**src/rtl/dac7611_pkg.sv**
```systemverilog
// Shared definitions for the DAC7611 serial receiver.
//  - DATA_W_DEF   : default frame width (bits per DAC code)
//  - IDX_*        : bit positions inside the 4-bit serial bundle {CLK,SDI,LD,CLR}
//  - IDLE_BUNDLE  : bundle value of a quiet link (CLK high, LD/CLR released)
//  - state_t      : receiver FSM encoding
//  - cnt_sat_inc  : bit counter increment that saturates at its maximum
package dac7611_pkg;

  localparam int DATA_W_DEF = 12;
  localparam int CNT_W      = 5;

  localparam int IDX_CLK = 3;
  localparam int IDX_SDI = 2;
  localparam int IDX_LD  = 1;
  localparam int IDX_CLR = 0;

  localparam logic [3:0] IDLE_BUNDLE = 4'b1011;

  typedef enum logic [1:0] {
    S_IDLE  = 2'd0,
    S_SHIFT = 2'd1,
    S_LOAD  = 2'd2,
    S_CLEAR = 2'd3
  } state_t;

  function automatic logic [CNT_W-1:0] cnt_sat_inc(input logic [CNT_W-1:0] c);
    return (c == {CNT_W{1'b1}}) ? c : c + 1'b1;
  endfunction

endpackage

```
**src/rtl/dac7611_serial_rx_sync.sv**
```systemverilog
// Synchroniser plus edge detector for one line of the serial bundle.
// Ports:
//  clk, reset : fabric clock, synchronous active-high reset
//  din        : asynchronous input line
//  level      : synchronised line value
//  rise, fall : single-cycle edge events derived from the synchronised value
// The chain and the edge flop reset to RESET_VAL so a quiet link produces
// no spurious edge when reset is released.
module dac_sig_sync #(
  parameter int   SYNC_STAGES = 2,
  parameter logic RESET_VAL   = 1'b0
) (
  input  logic clk,
  input  logic reset,
  input  logic din,
  output logic level,
  output logic rise,
  output logic fall
);

  logic [SYNC_STAGES-1:0] sync_reg;
  logic                   prev_reg;

  always_ff @(posedge clk) begin
    if (reset) begin
      sync_reg <= {SYNC_STAGES{RESET_VAL}};
      prev_reg <= RESET_VAL;
    end else begin
      sync_reg <= {sync_reg[SYNC_STAGES-2:0], din};
      prev_reg <= sync_reg[SYNC_STAGES-1];
    end
  end

  assign level = sync_reg[SYNC_STAGES-1];
  assign rise  = level & ~prev_reg;
  assign fall  = ~level & prev_reg;

endmodule

```
**src/rtl/dac7611_serial_rx.sv**
```systemverilog
// Receiving end of the DAC7611 3-wire serial link, oversampled on clk.
// Rebuilds the code a DAC7611 would latch and flags badly framed loads.
// Ports:
//  clk, reset      : fabric clock (>= 4x serial CLK), synchronous active-high reset
//  dac_signals_15  : {CLK,SDI,LD,CLR}, asynchronous, LD and CLR active low
//  dac_code        : last latched code
//  code_valid      : 1-cycle pulse when dac_code is updated by a load
//  frame_err       : 1-cycle pulse when a load saw a bit count other than DATA_W
//  clr_seen        : CLR currently asserted (synchronised)
//  bit_cnt         : bits shifted since the last load/clear, saturating at 31
module dac7611_serial_rx
  import dac7611_pkg::*;
#(
  parameter int DATA_W      = DATA_W_DEF,
  parameter int SYNC_STAGES = 2
) (
  input  logic              clk,
  input  logic              reset,
  input  logic [3:0]        dac_signals_15,
  output logic [DATA_W-1:0] dac_code,
  output logic              code_valid,
  output logic              frame_err,
  output logic              clr_seen,
  output logic [CNT_W-1:0]  bit_cnt
);

  localparam logic [CNT_W-1:0] CNT_FULL = CNT_W'(DATA_W);

  logic [3:0] lvl, rise, fall;

  genvar gi;
  generate
    for (gi = 0; gi < 4; gi++) begin : g_line
      dac_sig_sync #(
        .SYNC_STAGES (SYNC_STAGES),
        .RESET_VAL   (IDLE_BUNDLE[gi])
      ) u_sync (
        .clk   (clk),
        .reset (reset),
        .din   (dac_signals_15[gi]),
        .level (lvl[gi]),
        .rise  (rise[gi]),
        .fall  (fall[gi])
      );
    end
  endgenerate

  logic clk_rise, sdi_s, ld_fall, ld_rise, clr_n;
  assign clk_rise = rise[IDX_CLK];
  assign sdi_s    = lvl[IDX_SDI];
  assign ld_fall  = fall[IDX_LD];
  assign ld_rise  = rise[IDX_LD];
  assign clr_n    = lvl[IDX_CLR];

  // Edge/level outputs of the generic line block that the receiver never needs.
  logic unused_events;
  assign unused_events = ^{lvl[IDX_CLK], lvl[IDX_LD], fall[IDX_CLK], rise[IDX_SDI],
                           fall[IDX_SDI], rise[IDX_CLR], fall[IDX_CLR]};

  state_t             state_reg, state_next;
  logic [DATA_W-1:0]  shreg_reg, shreg_next;
  logic [CNT_W-1:0]   bit_cnt_reg, cnt_next;
  logic [DATA_W-1:0]  dac_code_reg, code_next;
  logic               code_valid_reg, valid_next;
  logic               frame_err_reg, err_next;
  logic               clr_seen_reg, clr_next;
  logic               load_req;
  logic [DATA_W-1:0]  shift_word;

  assign shift_word = {shreg_reg[DATA_W-2:0], sdi_s};

  always_comb begin
    state_next = state_reg;
    shreg_next = shreg_reg;
    cnt_next   = bit_cnt_reg;
    code_next  = dac_code_reg;
    valid_next = 1'b0;
    err_next   = 1'b0;
    clr_next   = 1'b0;
    load_req   = 1'b0;

    if (!clr_n) begin
      // CLR overrides everything, including a pending load or partial frame.
      state_next = S_CLEAR;
      shreg_next = '0;
      cnt_next   = '0;
      code_next  = '0;
      clr_next   = 1'b1;
    end else begin
      case (state_reg)
        S_IDLE: begin
          if (ld_fall) begin
            load_req = 1'b1;
          end else if (clk_rise) begin
            shreg_next = shift_word;
            cnt_next   = CNT_W'(1);
            state_next = S_SHIFT;
          end
        end
        S_SHIFT: begin
          if (clk_rise) begin
            shreg_next = shift_word;
            cnt_next   = cnt_sat_inc(bit_cnt_reg);
          end
          if (ld_fall) load_req = 1'b1;
        end
        S_LOAD: begin
          if (ld_rise) state_next = S_IDLE;
        end
        S_CLEAR: begin
          state_next = S_IDLE;
        end
        default: begin
          state_next = S_IDLE;
        end
      endcase

      // The load looks at the post-shift word and count, so a final CLK
      // rise arriving together with LD is part of the frame.
      if (load_req) begin
        if (cnt_next >= CNT_FULL) begin
          code_next  = shreg_next;
          valid_next = 1'b1;
        end
        if (cnt_next != CNT_FULL) err_next = 1'b1;
        cnt_next   = '0;
        state_next = S_LOAD;
      end
    end
  end

  always_ff @(posedge clk) begin
    if (reset) begin
      state_reg      <= S_IDLE;
      shreg_reg      <= '0;
      bit_cnt_reg    <= '0;
      dac_code_reg   <= '0;
      code_valid_reg <= 1'b0;
      frame_err_reg  <= 1'b0;
      clr_seen_reg   <= 1'b0;
    end else begin
      state_reg      <= state_next;
      shreg_reg      <= shreg_next;
      bit_cnt_reg    <= cnt_next;
      dac_code_reg   <= code_next;
      code_valid_reg <= valid_next;
      frame_err_reg  <= err_next;
      clr_seen_reg   <= clr_next;
    end
  end

  assign dac_code   = dac_code_reg;
  assign code_valid = code_valid_reg;
  assign frame_err  = frame_err_reg;
  assign clr_seen   = clr_seen_reg;
  assign bit_cnt    = bit_cnt_reg;

endmodule
```
**config.mk**
```make
export PLATFORM = asap7
export DESIGN_NAME = dac7611_serial_rx
export DESIGN_NICKNAME = d
export VERILOG_FILES = /design/src/rtl/dac7611_pkg.sv /design/src/rtl/dac7611_serial_rx_sync.sv /design/src/rtl/dac7611_serial_rx.sv
export SDC_FILE = /design/constraint.sdc
export NUM_CORES = 1
export LEC_CHECK = 0
export ABC_AREA = 1
export BUFFER_PORTS_ARGS = -buffer_cell BUFx4_ASAP7_75t_R
export CAP_MARGIN = 0
export CORE_MARGIN = 1.2
export CORE_UTILIZATION = 30
export CORNER = TC
export DETAILED_ROUTE_END_ITERATION = 8
export HOLD_SLACK_MARGIN = 10.0
export SYNTH_ARGS = -nofsm -noshare
export SYNTH_HDL_FRONTEND = slang
export SYNTH_SLANG_ARGS = --single-unit
```
**constraint.sdc**
```tcl
# times in ps, capacitances in fF
create_clock -name clk -period 315 [get_ports clk]
set_input_delay 0 -clock clk [delete_from_list [all_inputs] [get_ports clk]]
set_output_delay 0 -clock clk [all_outputs]
set_load 0.5 [all_outputs]
```
# Word-level counts from Yosys, hierarchy flattened
# Cells that the tools add are included.
dict set report classes {
  addsub 1
  n_lt_le_gt_ge 1
  eq_ne 9
  mux 21
  bitwise 8
  reduce_logical 7
}
# operator n
set op_table {}
lappend op_table {{2-to-1 mux 5 bit} 5}
lappend op_table {{2-to-1 mux 12 bit} 2}
lappend op_table {{one-hot mux 12 bit (2 select lines)} 1}
lappend op_table {{2-to-1 mux 2 bit} 5}
lappend op_table {{one-hot mux 5 bit (2 select lines)} 1}
lappend op_table {{!= test 4 bit, second input constant} 2}
lappend op_table {{2-to-1 mux 1 bit} 6}
lappend op_table {{one-hot mux 2 bit (3 select lines)} 1}
lappend op_table {{OR reduction 3 bit} 2}
lappend op_table {{adder 5 x 1 -> 5 bit, second input constant} 1}
lappend op_table {{== test 5 bit, second input constant} 1}
lappend op_table {{>= comparator 5 x 4 -> 1 bit, second input constant} 1}
lappend op_table {{!= test 5 x 4 -> 1 bit, second input constant} 1}
lappend op_table {{!= test 5 bit, second input constant} 1}
lappend op_table {{NOT 1 bit} 5}
lappend op_table {{== test 2 bit, second input constant} 2}
lappend op_table {{!= test 4 x 3 -> 1 bit, second input constant} 1}
lappend op_table {{AND reduction 4 bit} 1}
lappend op_table {{OR reduction 2 bit} 2}
lappend op_table {{bitwise AND 1 bit} 3}
lappend op_table {{== test 2 x 1 -> 1 bit, second input constant} 1}
lappend op_table {{zero test 2 bit} 1}
lappend op_table {{AND reduction 2 bit} 1}
dict set report totals {
  regBits 44
  in_bits 6
  out_inout_bits 20
}

# Logic depth before layout (Yosys ltp)
# Gate-level depths: netlist of the first run.
dict set report logic_depth {
  word_depth 8
  depth_mapped 11
}

# Hierarchy
# Synthesis of the first run repeated with hierarchy kept, for this count alone.
dict set report hier_totals {
  cells_unflattened 263
  hier_area_um2 33.374
}
# mod instances cells_per_inst area_each_um2
set modules_own_cells {}
lappend modules_own_cells {dac7611_serial_rx 1 216 27.017}
lappend modules_own_cells {{dac_sig_sync (g_line[0].u_sync ...)} 3 12 1.604}
lappend modules_own_cells {{dac_sig_sync (g_line[2].u_sync)} 1 11 1.545}

# Least setup slack after synthesis of the first run
# OpenSTA, ideal clock, no wires.
dict set report synth_path {
  path_kind {register to register}
  from {register state_reg[1]}
  to {register dac_code_reg[10], in the netlist dac_code[10]}
  setup_time_ps 21.5
  arrival_time_ps 266.4
  t_required_ps 293.5
  path_slack_ps 27.1
  stages_incl_launch_ff 11
  n_path_buf 1
  synth_period_minus_slack_ps 287.9
  path_cell_list {DFFHQNx1 -> INVx4 -> NOR2x2 -> INVx5 -> OAI21x1 -> NOR2x1 -> AOI21x1 -> OAI21x1 -> BUFx12f -> NAND3x1 -> AOI21x1}
}
dict set report synth_between {
  elab_chain_len 5
  elab_cells_between_ends 10
  cone_classes {order compare (1); eq/ne (1); mux (5); reduce/logical (3)}
}
# element line
set synth_rtl {}
lappend synth_rtl {{start: declaration} dac7611_serial_rx.sv:60} ;# state_t state_reg, state_next;
lappend synth_rtl {{start signal: assignment} dac7611_serial_rx.sv:142} ;# state_reg <= state_next;
lappend synth_rtl {{== test 2 x 1 -> 1 bit or zero test 2 bit (tied branches)} dac7611_serial_rx.sv:90} ;# case (state_reg)
lappend synth_rtl {{one-hot mux 5 bit (2 select lines) or OR reduction 2 bit (tied branches)} -}
lappend synth_rtl {{2-to-1 mux 5 bit or 2-to-1 mux 1 bit (tied branches)} -}
lappend synth_rtl {{>= comparator 5 x 4 -> 1 bit or 2-to-1 mux 1 bit (tied branches)} {dac7611_serial_rx.sv:121, dac7611_serial_rx.sv:82}}
lappend synth_rtl {{AND reduction 2 bit (no source line)} -}
lappend synth_rtl {{end signal: assignment} dac7611_serial_rx.sv:145} ;# dac_code_reg <= code_next;
lappend synth_rtl {{end: declaration} dac7611_serial_rx.sv:63} ;# logic [DATA_W-1:0] dac_code_reg, code_next;
# Parallel ways exist; a longest one is shown, timed or not. The select of a mux whose other input is x is not followed.
# A chain may end at the register's enable or synchronous reset.

# Final worst setup path of the first run
dict set report layout_path {
  from {register state_reg[1]}
  to {register dac_code_reg[11], in the netlist dac_code[11]}
}
# Same word-level chain as after synthesis.

==> results of run 1 <==
## layout by cell type, fill, tap and decap left out, types with 2 or more instances in the layout
master / instances
INVx1: 35
BUFx4: 25
OA21x2: 6
BUFx3: 8
NAND2x1: 17
DFFHQNx1: 44
NOR2x1: 18
NOR2x2: 4
AOI21x1: 20
AND3x1: 3
AND2x2: 17
BUFx2: 21
OR2x2: 3
AO21x1: 9
NAND3x1: 16
NAND2x2: 2
BUFx6f: 2
INVx3: 2
AOI221x1: 2
INVx2: 3
OAI21x1: 19
## synth_stat cells, types with 3 or more instances
cell	n	area share, %
DFFHQNx1	44	41
INVx1	35	4.8
AOI21x1	20	7.4
OAI21x1	19	7.0
NOR2x1	18	5.0
AND2x2	17	4.7
NAND2x1	17	4.7
NAND3x1	16	8.1
AO21x1	9	2.5
OA21x2	6	1.9
BUFx4f	4	1.5
NOR2x2	4	1.8
AND3x1	3	0.83
INVx2	3	0.55
OR2x2	3	0.83
## per-layer routing
metal / routed length (um) / up-vias / GRT usage (%)
M4: 23 / 17 / 1.32
M6: 0 / 0 / 0
M1: - / 844 / -
M2: 208 / 997 / 8.82
M3: 215 / 49 / 7.09
M7: 0 / - / 0
M5: 15 / 0 / 1.36
## kinds of logic (layout without fill, tap and decap cells)
kind of cell,count (synthesis),in the layout,share of synthesized area [%]
flip-flops,44,44,40.6
buffers and inverters,50,100,10.0
AND/OR/NAND/NOR,84,84,28.4
AO/OA/AOI/OAI,58,58,21.0
## per-stage QoR
step | instances | hold WS (ps) | cell area, sq um | util (%) | total power (uW)
floorplan | 236 | -4.50 | 31.6 | - | 199
global placement | 336 | 24.5 | 36.1 | 35.4 | 204
detailed placement | 336 | 25.1 | 36.1 | 35.4 | 204
CTS | 359 | 10.2 | 38.3 | 37.5 | 319
global route | 360 | 10.6 | 38.3 | 37.6 | 325
finish | 360 | 11.2 | 38.3 | 37.6 | 317
## worst max-delay path, cell delays in order, from the launching register on
cell      delay (ps)
DFFHQNx1          80
INVx4             19
NOR2x2            18
INVx5             18
OAI21x1           28
NOR2x1            19
AOI21x1           19
OAI21x1           20
BUFx6f            29
NAND3x1           14
AOI21x1           13
## repair_timing
action                                 CTS  global route
hold buffers                            15             1
setup endpoints to repair                0             0
endpoints found under the hold margin   15             1
## final cells by class
| cell class | count | area [sq um] |
|---|---|---|
| clock buffers | 7 | 1.01 |
| clock inverters | 1 | 0.0729 |
| fillers | 493 | 63.6 |
| inverters | 41 | 1.97 |
| multi-input cells | 142 | 15.6 |
| flip-flops and latches | 44 | 12.8 |
| well taps | 74 | 2.16 |
| repair buffers | 51 | 4.71 |
## report_power, final
part	leakage (uW)	switching, uW	total [uW]	internal, uW
combinational	0.0256	16.8	29.4	12.5
sequential	0.00967	2.91	170	167
clock	0.00144	55.5	118	62.2
total	0.0367	75.3	317	242
## worst max path at each step
stage	cells past startpoint	endpoint	from
finish	10	dac_code[11]	state_reg[1]
global route	10	dac_code[8]	state_reg[1]
CTS	10	dac_code[11]	state_reg[1]
detailed placement	10	dac_code[7]	state_reg[1]
global placement	10	dac_code[9]	state_reg[1]
floorplan	10	dac_code[10]	state_reg[1]
==> impl_results.rst, run 1 <==
.. list-table::
   :header-rows: 1

   * - Metric
     - Value
   * - Result of the run
     - complete, no violations
   * - Unrepaired setup endpoints after global routing
     - no
   * - Cell leakage power
     - approximately 0.037 uW
   * - Post-Route Setup TNS
     - 0 ps
   * - Power density normalized to cell area
     - 8280 nW/um^2
   * - Sequential fraction of the synthesis area
     - 40.6%
   * - Total Die Area
     - around 160 sq um
   * - Worst hold endpoint
     - g_line[2].u_sync.sync_reg[1]
   * - Max-cap violation count
     - 0
   * - Upper clock frequency limit
     - around 3.4 GHz
   * - Source-to-sink clock delay at the later pin of the worst-skew pair
     - between 50 and 60 ps
   * - Synth cell types
     - 30
   * - Worst voltage drop across the vdd grid
     - between 3000 and 4000 uV
   * - Netlist area before placement
     - between 30 and 40 sq um
   * - Synth Flop Type
     - DFFHQNx1
   * - Antenna diode count
     - 0
   * - Floorplan die width
     - roughly 13 um
   * - Port Buffers
     - 25
   * - Startpoint of the most critical hold path
     - reset
   * - Required time of the critical path
     - 355 ps
   * - CTS tree
     - built
   * - Post-route minimum period
     - 298 ps
   * - Maximum clock path buffer count
     - 2
   * - CTS Buf Count
     - 5
   * - GRT overflow
     - 0
   * - Antenna-violating nets left
     - 0
   * - Average via count per standard cell
     - 5.30
   * - Length in cells of the worst reg-to-reg path
     - 10
   * - Reg-to-reg critical path endpoint
     - dac_code[11]
   * - Mapped Avg Cell Area
     - roughly 0.13 sq um
   * - Type of the worst min-delay path
     - in2reg
   * - Number of global-route vias before repair
     - 1888
   * - Area growth from synthesis to layout
     - 21.4%
   * - Number of setup buffers added after CTS
     - 0
   * - Number of warning messages in the yosys log
     - 1
   * - Layout cell share with drive strength beyond 1
     - roughly 34%
   * - Number of iterations in the first detailed-routing pass
     - 3
   * - DRC Markers
     - 0
   * - Number of pins with negative max-slew slack in the final report
     - 0
   * - Number of cells produced by synthesis
     - between 200 and 250
   * - Detailed Place HPWL
     - between 300 and 400 um
   * - Overall die height
     - roughly 13 um
   * - Post-Place Setup Slack
     - 24.8 ps
   * - # IOs
     - 26
   * - Final Cycle Share
     - 94.5%
   * - Total GRT Usage
     - under 10%
   * - Buffer type at the clock tree root
     - BUFx2
   * - Setup clock skew after layout
     - between 6 and 7 ps
   * - Pin count of the biggest net entering global routing
     - 25
   * - Starting density of the core
     - between 30 and 40%
   * - Startpoint kind of the worst setup timing path
     - flip-flop
   * - Routability cong.
     - ~0.54
   * - Reg clk slew, reported paths
     - about 45 ps
   * - Setup violators final
     - 0
   * - Global-route wire length before repair
     - around 810 um
   * - Worst-margin pin slew
     - 77.4 ps
   * - Placeable core area
     - around 100 sq um
   * - Sink Count
     - 44
   * - CP Data Arrival Time
     - roughly 340 ps
   * - Final wirelength
     - approximately 460 um
   * - Wirelength per Cell
     - between 1 and 1.5 um
   * - R2R Setup Slk
     - about 17 ps
   * - First-iteration detailed-routing DRC count
     - 45
   * - Worst Setup End Kind
     - flip-flop
   * - Startpoint-to-endpoint class of the critical path
     - reg2reg
   * - Final setup slack of the worst path
     - between 15 and 20 ps
   * - Worst slew margin relative to its limit
     - ~76%
   * - Vias
     - between 1500 and 2000
   * - Cell Rows
     - 37
   * - RR Startpoint
     - state_reg[1]
   * - Net count of the finished layout
     - between 200 and 300
   * - Register bit count reported by yosys
     - between 40 and 50
   * - Maximum fanout along the worst path
     - 12
   * - Number of endpoints with negative hold slack in the final report
     - 0
   * - Post-Synthesis Net Count
     - 242
   * - Resized cells post-CTS
     - 0
   * - Hold Path Cell Cnt
     - 5
   * - Proportion of synthesized flip-flops having asynchronous set or reset
     - 0%
   * - Htree depth
     - 2
Power figures use the tool's default switching activity.
==> inputs of run 2 (changes only) <==
--- a/config.mk
+++ b/config.mk
@@ -7,8 +7,7 @@
 export LEC_CHECK = 0
 export ABC_AREA = 1
 export BUFFER_PORTS_ARGS = -buffer_cell BUFx4_ASAP7_75t_R
-export CAP_MARGIN = 0
-export CORE_MARGIN = 1.2
+export CAP_MARGIN = 10
 export CORE_UTILIZATION = 30
 export CORNER = TC
 export DETAILED_ROUTE_END_ITERATION = 8
==> impl_results.rst, run 2 (synthesized netlist as in run 1, its figures left out) <==
.. list-table::
   :header-rows: 1

   * - Metric
     - Value
   * - Result of the run
     - complete, no violations
   * - Antenna diode count
     - 0
   * - Post-Route Setup TNS
     - 0 ps
   * - First-iteration detailed-routing DRC count
     - 49
   * - Post-Place Setup Slack
     - around 25 ps
   * - Number of iterations in the first detailed-routing pass
     - 3
   * - Count of buffering cells on the critical path with inverters included
     - 3
   * - Worst-margin pin slew
     - between 70 and 80 ps
   * - Source-to-sink clock delay at the later pin of the worst-skew pair
     - between 50 and 60 ps
   * - Final Cycle Share
     - between 90% and 100%
   * - CTS Buf Count
     - 5
   * - Power density normalized to cell area
     - about 8300 nW/um^2
   * - Max-cap violation count
     - 0
   * - Wirelength per Cell
     - ~1.3 um
   * - Worst Setup End Kind
     - flip-flop
   * - CTS tree
     - built
   * - # IOs
     - 26
   * - Antenna-violating nets left
     - 0
   * - Type of the worst min-delay path
     - in2reg
   * - Reg clk slew, reported paths
     - ~44 ps
   * - GRT overflow
     - 0
   * - Required time of the critical path
     - approximately 360 ps
   * - Cell type group with the largest total delay on the critical path
     - compound AO/OA/AOI/OAI gates
   * - Commonest non-fill, non-tap cell in the layout
     - DFFHQNx1
   * - Final setup slack of the worst path
     - around 17 ps
   * - Post-route minimum period
     - between 200 and 300 ps
   * - Overall die height
     - between 10 and 15 um
   * - R2R Setup Slk
     - between 15 and 20 ps
   * - Setup clock skew after layout
     - 6.42 ps
   * - Layout cell share with drive strength beyond 1
     - approximately a third
   * - Final hold slack
     - around 15 ps
   * - Switching power share of the total
     - approximately a quarter
   * - Upper clock frequency limit
     - 3.36 GHz
   * - Maximum clock path buffer count
     - 2
   * - Chain of cells forming the critical path
     - INVx4 -> NOR2x2 -> INVx5 -> OAI21x1 -> NOR2x1 -> AOI21x1 -> OAI21x1 -> BUFx6f -> NAND3x1 -> AOI21x1
   * - CP Data Arrival Time
     - ~340 ps
   * - Commonest cells after routing, fill and taps aside
     - DFFHQNx1 (44), INVx1 (35), BUFx4 (25), BUFx2 (22), AOI21x1 (20)
   * - Cell Rows
     - 37
   * - Cell leakage power
     - approximately 0.037 uW
   * - Number of pins with negative max-slew slack in the final report
     - 0
   * - Worst voltage drop across the vdd grid
     - 1920 uV
   * - Max stage delay on crit path
     - between 70 and 80 ps
   * - Floorplan die width
     - ~12 um
   * - Startpoint kind of the worst setup timing path
     - flip-flop
   * - Number of global-route vias before repair
     - 1782
   * - Proportion of power drawn by the clock network
     - 37.1%
   * - Final wirelength
     - approximately 460 um
   * - Total GRT Usage
     - roughly 4%
   * - Critical-path top delay cell
     - DFFHQNx1
   * - Detailed Place HPWL
     - between 300 and 400 um
   * - Placeable core area
     - 102 sq um
   * - Maximum fanout along the worst path
     - 12
   * - Net count of the finished layout
     - 292
   * - Sequential group share of total power
     - 53.6%
   * - Pwr Total
     - around 320 uW
   * - Startpoint-to-endpoint class of the critical path
     - reg2reg
   * - Buffer type at the clock tree root
     - BUFx2
   * - Starting density of the core
     - a little under a third
   * - Routability cong.
     - about 0.53
   * - Unrepaired setup endpoints after global routing
     - no
   * - Total internal power
     - approximately 240 uW
   * - Proportion of power drawn by combinational gates
     - a little under a tenth
   * - Net switching power
     - 75.5 uW
   * - Sink Count
     - 44
   * - Vias
     - 1925
   * - DRC Markers
     - 0
   * - Area growth from synthesis to layout
     - 21.6%
   * - Worst slew margin relative to its limit
     - between 70 and 80%
   * - Setup violators final
     - 0
   * - Port Buffers
     - 25
   * - Number of endpoints with negative hold slack in the final report
     - 0
   * - Pin count of the biggest net entering global routing
     - 25
   * - Htree depth
     - 2
   * - Global-route wire length before repair
     - 776 um
   * - Total Die Area
     - between 150 and 200 sq um
   * - Average via count per standard cell
     - ~5.3
run 2: cell count changes in the layout (fill, tap and decap cells not counted):
cell	delta
BUFx2	+1
run 2: final cells by class:
class                      count  area, sq um
multi-input combinational    142         15.6
fill                         485         63.6
sequential                    44         12.8
inverter                      41         1.97
timing repair buffer          52         4.78
clock inverter                 1       0.0729
tap                           74         2.16
clock buffer                   7         1.01
run 2: final timing paths:
path / from / endpoint / cells after the start
max: state_reg[1] / dac_code[8] / 10
min: dac_signals_15[3] / g_line[3].u_sync.sync_reg[0] / 5
max reg2reg: state_reg[1] / dac_code[8] / 10
min reg2reg: g_line[3].u_sync.sync_reg[0] / g_line[3].u_sync.sync_reg[1] / 1
run 2: worst register-to-register path, delay by kind of cell (launching register included):
family	cells	stage delay, ps
AO/OA/AOI/OAI	4	82
flip-flops	1	80
buffers and inverters	3	66
AND/OR/NAND/NOR	3	55
run 2: repair_timing:
item,in CTS,in global routing
hold endpoints to repair,24,1
setup buffers,0,0
resized for setup,0,0
hold buffers,16,1
run 2: routing by layer:
metal | up-vias | global-route usage [%] | routed length [um]
M7 | - | 0 | 0
M6 | 0 | 0 | 0
M5 | 0 | 1.58 | 15
M4 | 15 | 1.50 | 26
M3 | 43 | 7.30 | 216
M2 | 1021 | 9.10 | 200
M1 | 846 | - | -
run 2: per-stage QoR:
stage	instance area, sq um	instances	utilization [%]
floorplan	31.6	236	-
global placement	36.1	336	35.4
detailed placement	36.1	336	35.4
CTS	38.3	360	37.6
global route	38.4	361	37.7
finish	38.4	361	37.7
run 2: power groups by stage:
stage / sequential (uW) / clock, uW / combinational, uW
5_1_grt: 170 / 125 / 31.4
3_3_place_gp: 178 / 0 / 26.3
2_1_floorplan: 178 / 0 / 21.7
3_5_place_dp: 178 / 0 / 26.3
4_1_cts: 170 / 120 / 29.5
6_report: 170 / 118 / 29.5
==> inputs of run 3 (changes only) <==
--- a/config.mk
+++ b/config.mk
@@ -8,6 +8,7 @@
 export ABC_AREA = 1
 export BUFFER_PORTS_ARGS = -buffer_cell BUFx4_ASAP7_75t_R
 export CAP_MARGIN = 10
+export CORE_ASPECT_RATIO = 1.75
 export CORE_UTILIZATION = 30
 export CORNER = TC
 export DETAILED_ROUTE_END_ITERATION = 8
==> impl_results.rst, run 3 (synthesized netlist as in run 1, its figures left out) <==
.. list-table::
   :header-rows: 1

   * - Metric
     - Value
   * - Result of the run
     - complete, no violations
   * - Maximum fanout along the worst path
     - 12
   * - Detailed Place HPWL
     - around 370 um
   * - Final Cycle Share
     - 92.0%
   * - Antenna-violating nets left
     - 0
   * - Antenna diode count
     - 0
   * - Max stage delay on crit path
     - 75 ps
   * - Chain of cells forming the critical path
     - INVx4 -> NOR2x2 -> INVx5 -> OAI21x1 -> NOR2x1 -> AOI21x1 -> OAI21x1 -> BUFx6f -> NAND3x1 -> AOI21x1
   * - Vias
     - roughly 1900
   * - Net switching power
     - 72.9 uW
   * - Worst Setup End Kind
     - flip-flop
   * - Global-route wire length before repair
     - ~830 um
   * - Routability cong.
     - roughly 0.52
   * - Area growth from synthesis to layout
     - 22.9%
   * - Starting density of the core
     - 30.9%
   * - Buffer type at the clock tree root
     - BUFx4
   * - First-iteration detailed-routing DRC count
     - 20
   * - Switching power share of the total
     - 24.3%
   * - Critical-path top delay cell
     - DFFHQNx1
   * - Overall die height
     - about 16 um
   * - Post-Route Setup TNS
     - 0 ps
   * - Sink Count
     - between 40 and 50
   * - Average via count per standard cell
     - around 5
   * - Number of setup buffers added after CTS
     - 0
   * - Unrepaired setup endpoints after global routing
     - no
   * - Final wirelength
     - 470 um
   * - CP Data Arrival Time
     - roughly 330 ps
   * - Proportion of power drawn by the clock network
     - 33.2%
   * - Number of global-route vias before repair
     - about 2000
   * - Max-cap violation count
     - 0
   * - # IOs
     - 26
   * - Total Die Area
     - around 150 sq um
   * - Net count of the finished layout
     - 290
   * - Upper clock frequency limit
     - around 3.5 GHz
   * - Port Buffers
     - 25
   * - Total GRT Usage
     - around 4.2%
   * - Sequential group share of total power
     - 56.9%
   * - Pin count of the biggest net entering global routing
     - 25
   * - Total internal power
     - 227 uW
   * - Floorplan die width
     - around 9.8 um
   * - Worst slew margin relative to its limit
     - between 70% and 80%
   * - CTS tree
     - built
   * - Source-to-sink clock delay at the later pin of the worst-skew pair
     - between 50 and 60 ps
   * - Proportion of power drawn by combinational gates
     - approximately a tenth
   * - Commonest cells after routing, fill and taps aside
     - DFFHQNx1 (44), INVx1 (35), BUFx4 (30), AOI21x1 (20), OAI21x1 (19)
   * - Post-Place Setup Slack
     - approximately 25 ps
   * - Wirelength per Cell
     - 1.23 um
   * - Setup violators final
     - 0
   * - Number of pins with negative max-slew slack in the final report
     - 0
   * - Final setup slack of the worst path
     - around 25 ps
   * - Worst-margin pin slew
     - roughly 76 ps
   * - CTS Buf Count
     - 5
   * - Number of iterations in the first detailed-routing pass
     - 2
   * - Type of the worst min-delay path
     - in2reg
   * - Cell Rows
     - 49
   * - Maximum clock path buffer count
     - 2
   * - Setup clock skew after layout
     - approximately 3.2 ps
   * - Number of endpoints with negative hold slack in the final report
     - 0
   * - Reg clk slew, reported paths
     - around 25 ps
   * - Commonest non-fill, non-tap cell in the layout
     - DFFHQNx1
   * - Required time of the critical path
     - ~360 ps
   * - Cell leakage power
     - approximately 0.036 uW
   * - DRC Markers
     - 0
   * - Startpoint-to-endpoint class of the critical path
     - reg2reg
   * - Post-route minimum period
     - approximately 290 ps
   * - GRT overflow
     - 0
   * - Worst voltage drop across the vdd grid
     - ~2400 uV
   * - Final hold slack
     - roughly 14 ps
   * - Htree depth
     - 2
   * - Power density normalized to cell area
     - between 7000 and 8000 nW/um^2
   * - Placeable core area
     - 102 sq um
   * - Layout cell share with drive strength beyond 1
     - about 34%
   * - Startpoint kind of the worst setup timing path
     - flip-flop
-- run 3: cell types whose count changed in the layout (fill, tap and decap cells not counted) --
cell / previous run / this run
BUFx2: 22 / 16
BUFx24: 1 / 0
BUFx6f: 2 / 3
BUFx3: 8 / 7
BUFx4: 25 / 30
-- run 3: worst paths after layout --
check | start | to | slack [ps] | cells past startpoint
setup / recovery | state_reg[1] | dac_code[7] | 25 | 10
setup reg to reg | state_reg[1] | dac_code[7] | 25 | 10
hold / removal | reset | g_line[2].u_sync.sync_reg[1] | 14 | 5
hold reg to reg | g_line[0].u_sync.sync_reg[0] | g_line[0].u_sync.sync_reg[1] | 46 | 1
-- run 3: final cells by class --
cell class,instances,area [sq um]
fill,526,63.4
multi-input combinational,142,15.6
sequential,44,12.8
timing repair buffer,50,4.69
tap,98,2.86
inverter,41,1.97
clock buffer,7,0.787
clock inverter,1,0.0729
-- run 3: per-stage QoR --
stage	util [%]	total power, uW	instance area, sq um	std cells
after CTS	38.0	302	38.8	383
after floorplan	-	199	31.6	236
after global routing	38.0	308	38.8	383
after global placement	36.1	204	36.8	360
after detailed placement	36.1	204	36.8	360
final	38.0	300	38.8	383
-- run 3: timing repair --
| action | 4_1_cts | 5_1_grt |
|---|---|---|
| hold buffers | 15 | 0 |
| gates resized for setup | 0 | 0 |
| hold endpoints to repair | 13 | 0 |
-- run 3: worst max-delay path: cells and delay by family (launching register included) --
kind	cells	cell delay, ps
flip-flops	1	75
buffers and inverters	3	66
AND/OR/NAND/NOR	3	50
AO/OA/AOI/OAI	4	80
-- run 3: power by group through the flow --
| stage | sequential [uW] | combinational [uW] | clock [uW] |
|---|---|---|---|
| after detailed placement | 178 | 26.8 | 0 |
| after floorplan | 178 | 21.7 | 0 |
| after global placement | 178 | 26.7 | 0 |
| after CTS | 171 | 29.9 | 102 |
| after global routing | 171 | 31.3 | 106 |
| final | 171 | 29.6 | 99.6 |
-- run 3: per-layer routing --
| layer | part of all wire (%) | GRT usage (%) | wire [um] |
|---|---|---|---|
| M2 | 38 | 7.75 | 177 |
| M3 | 55 | 9.28 | 257 |
| M4 | 3.4 | 1.32 | 16 |
| M5 | 4.0 | 1.90 | 19 |
| M6 | 0 | 0 | 0 |
| M7 | 0 | 0 | 0 |
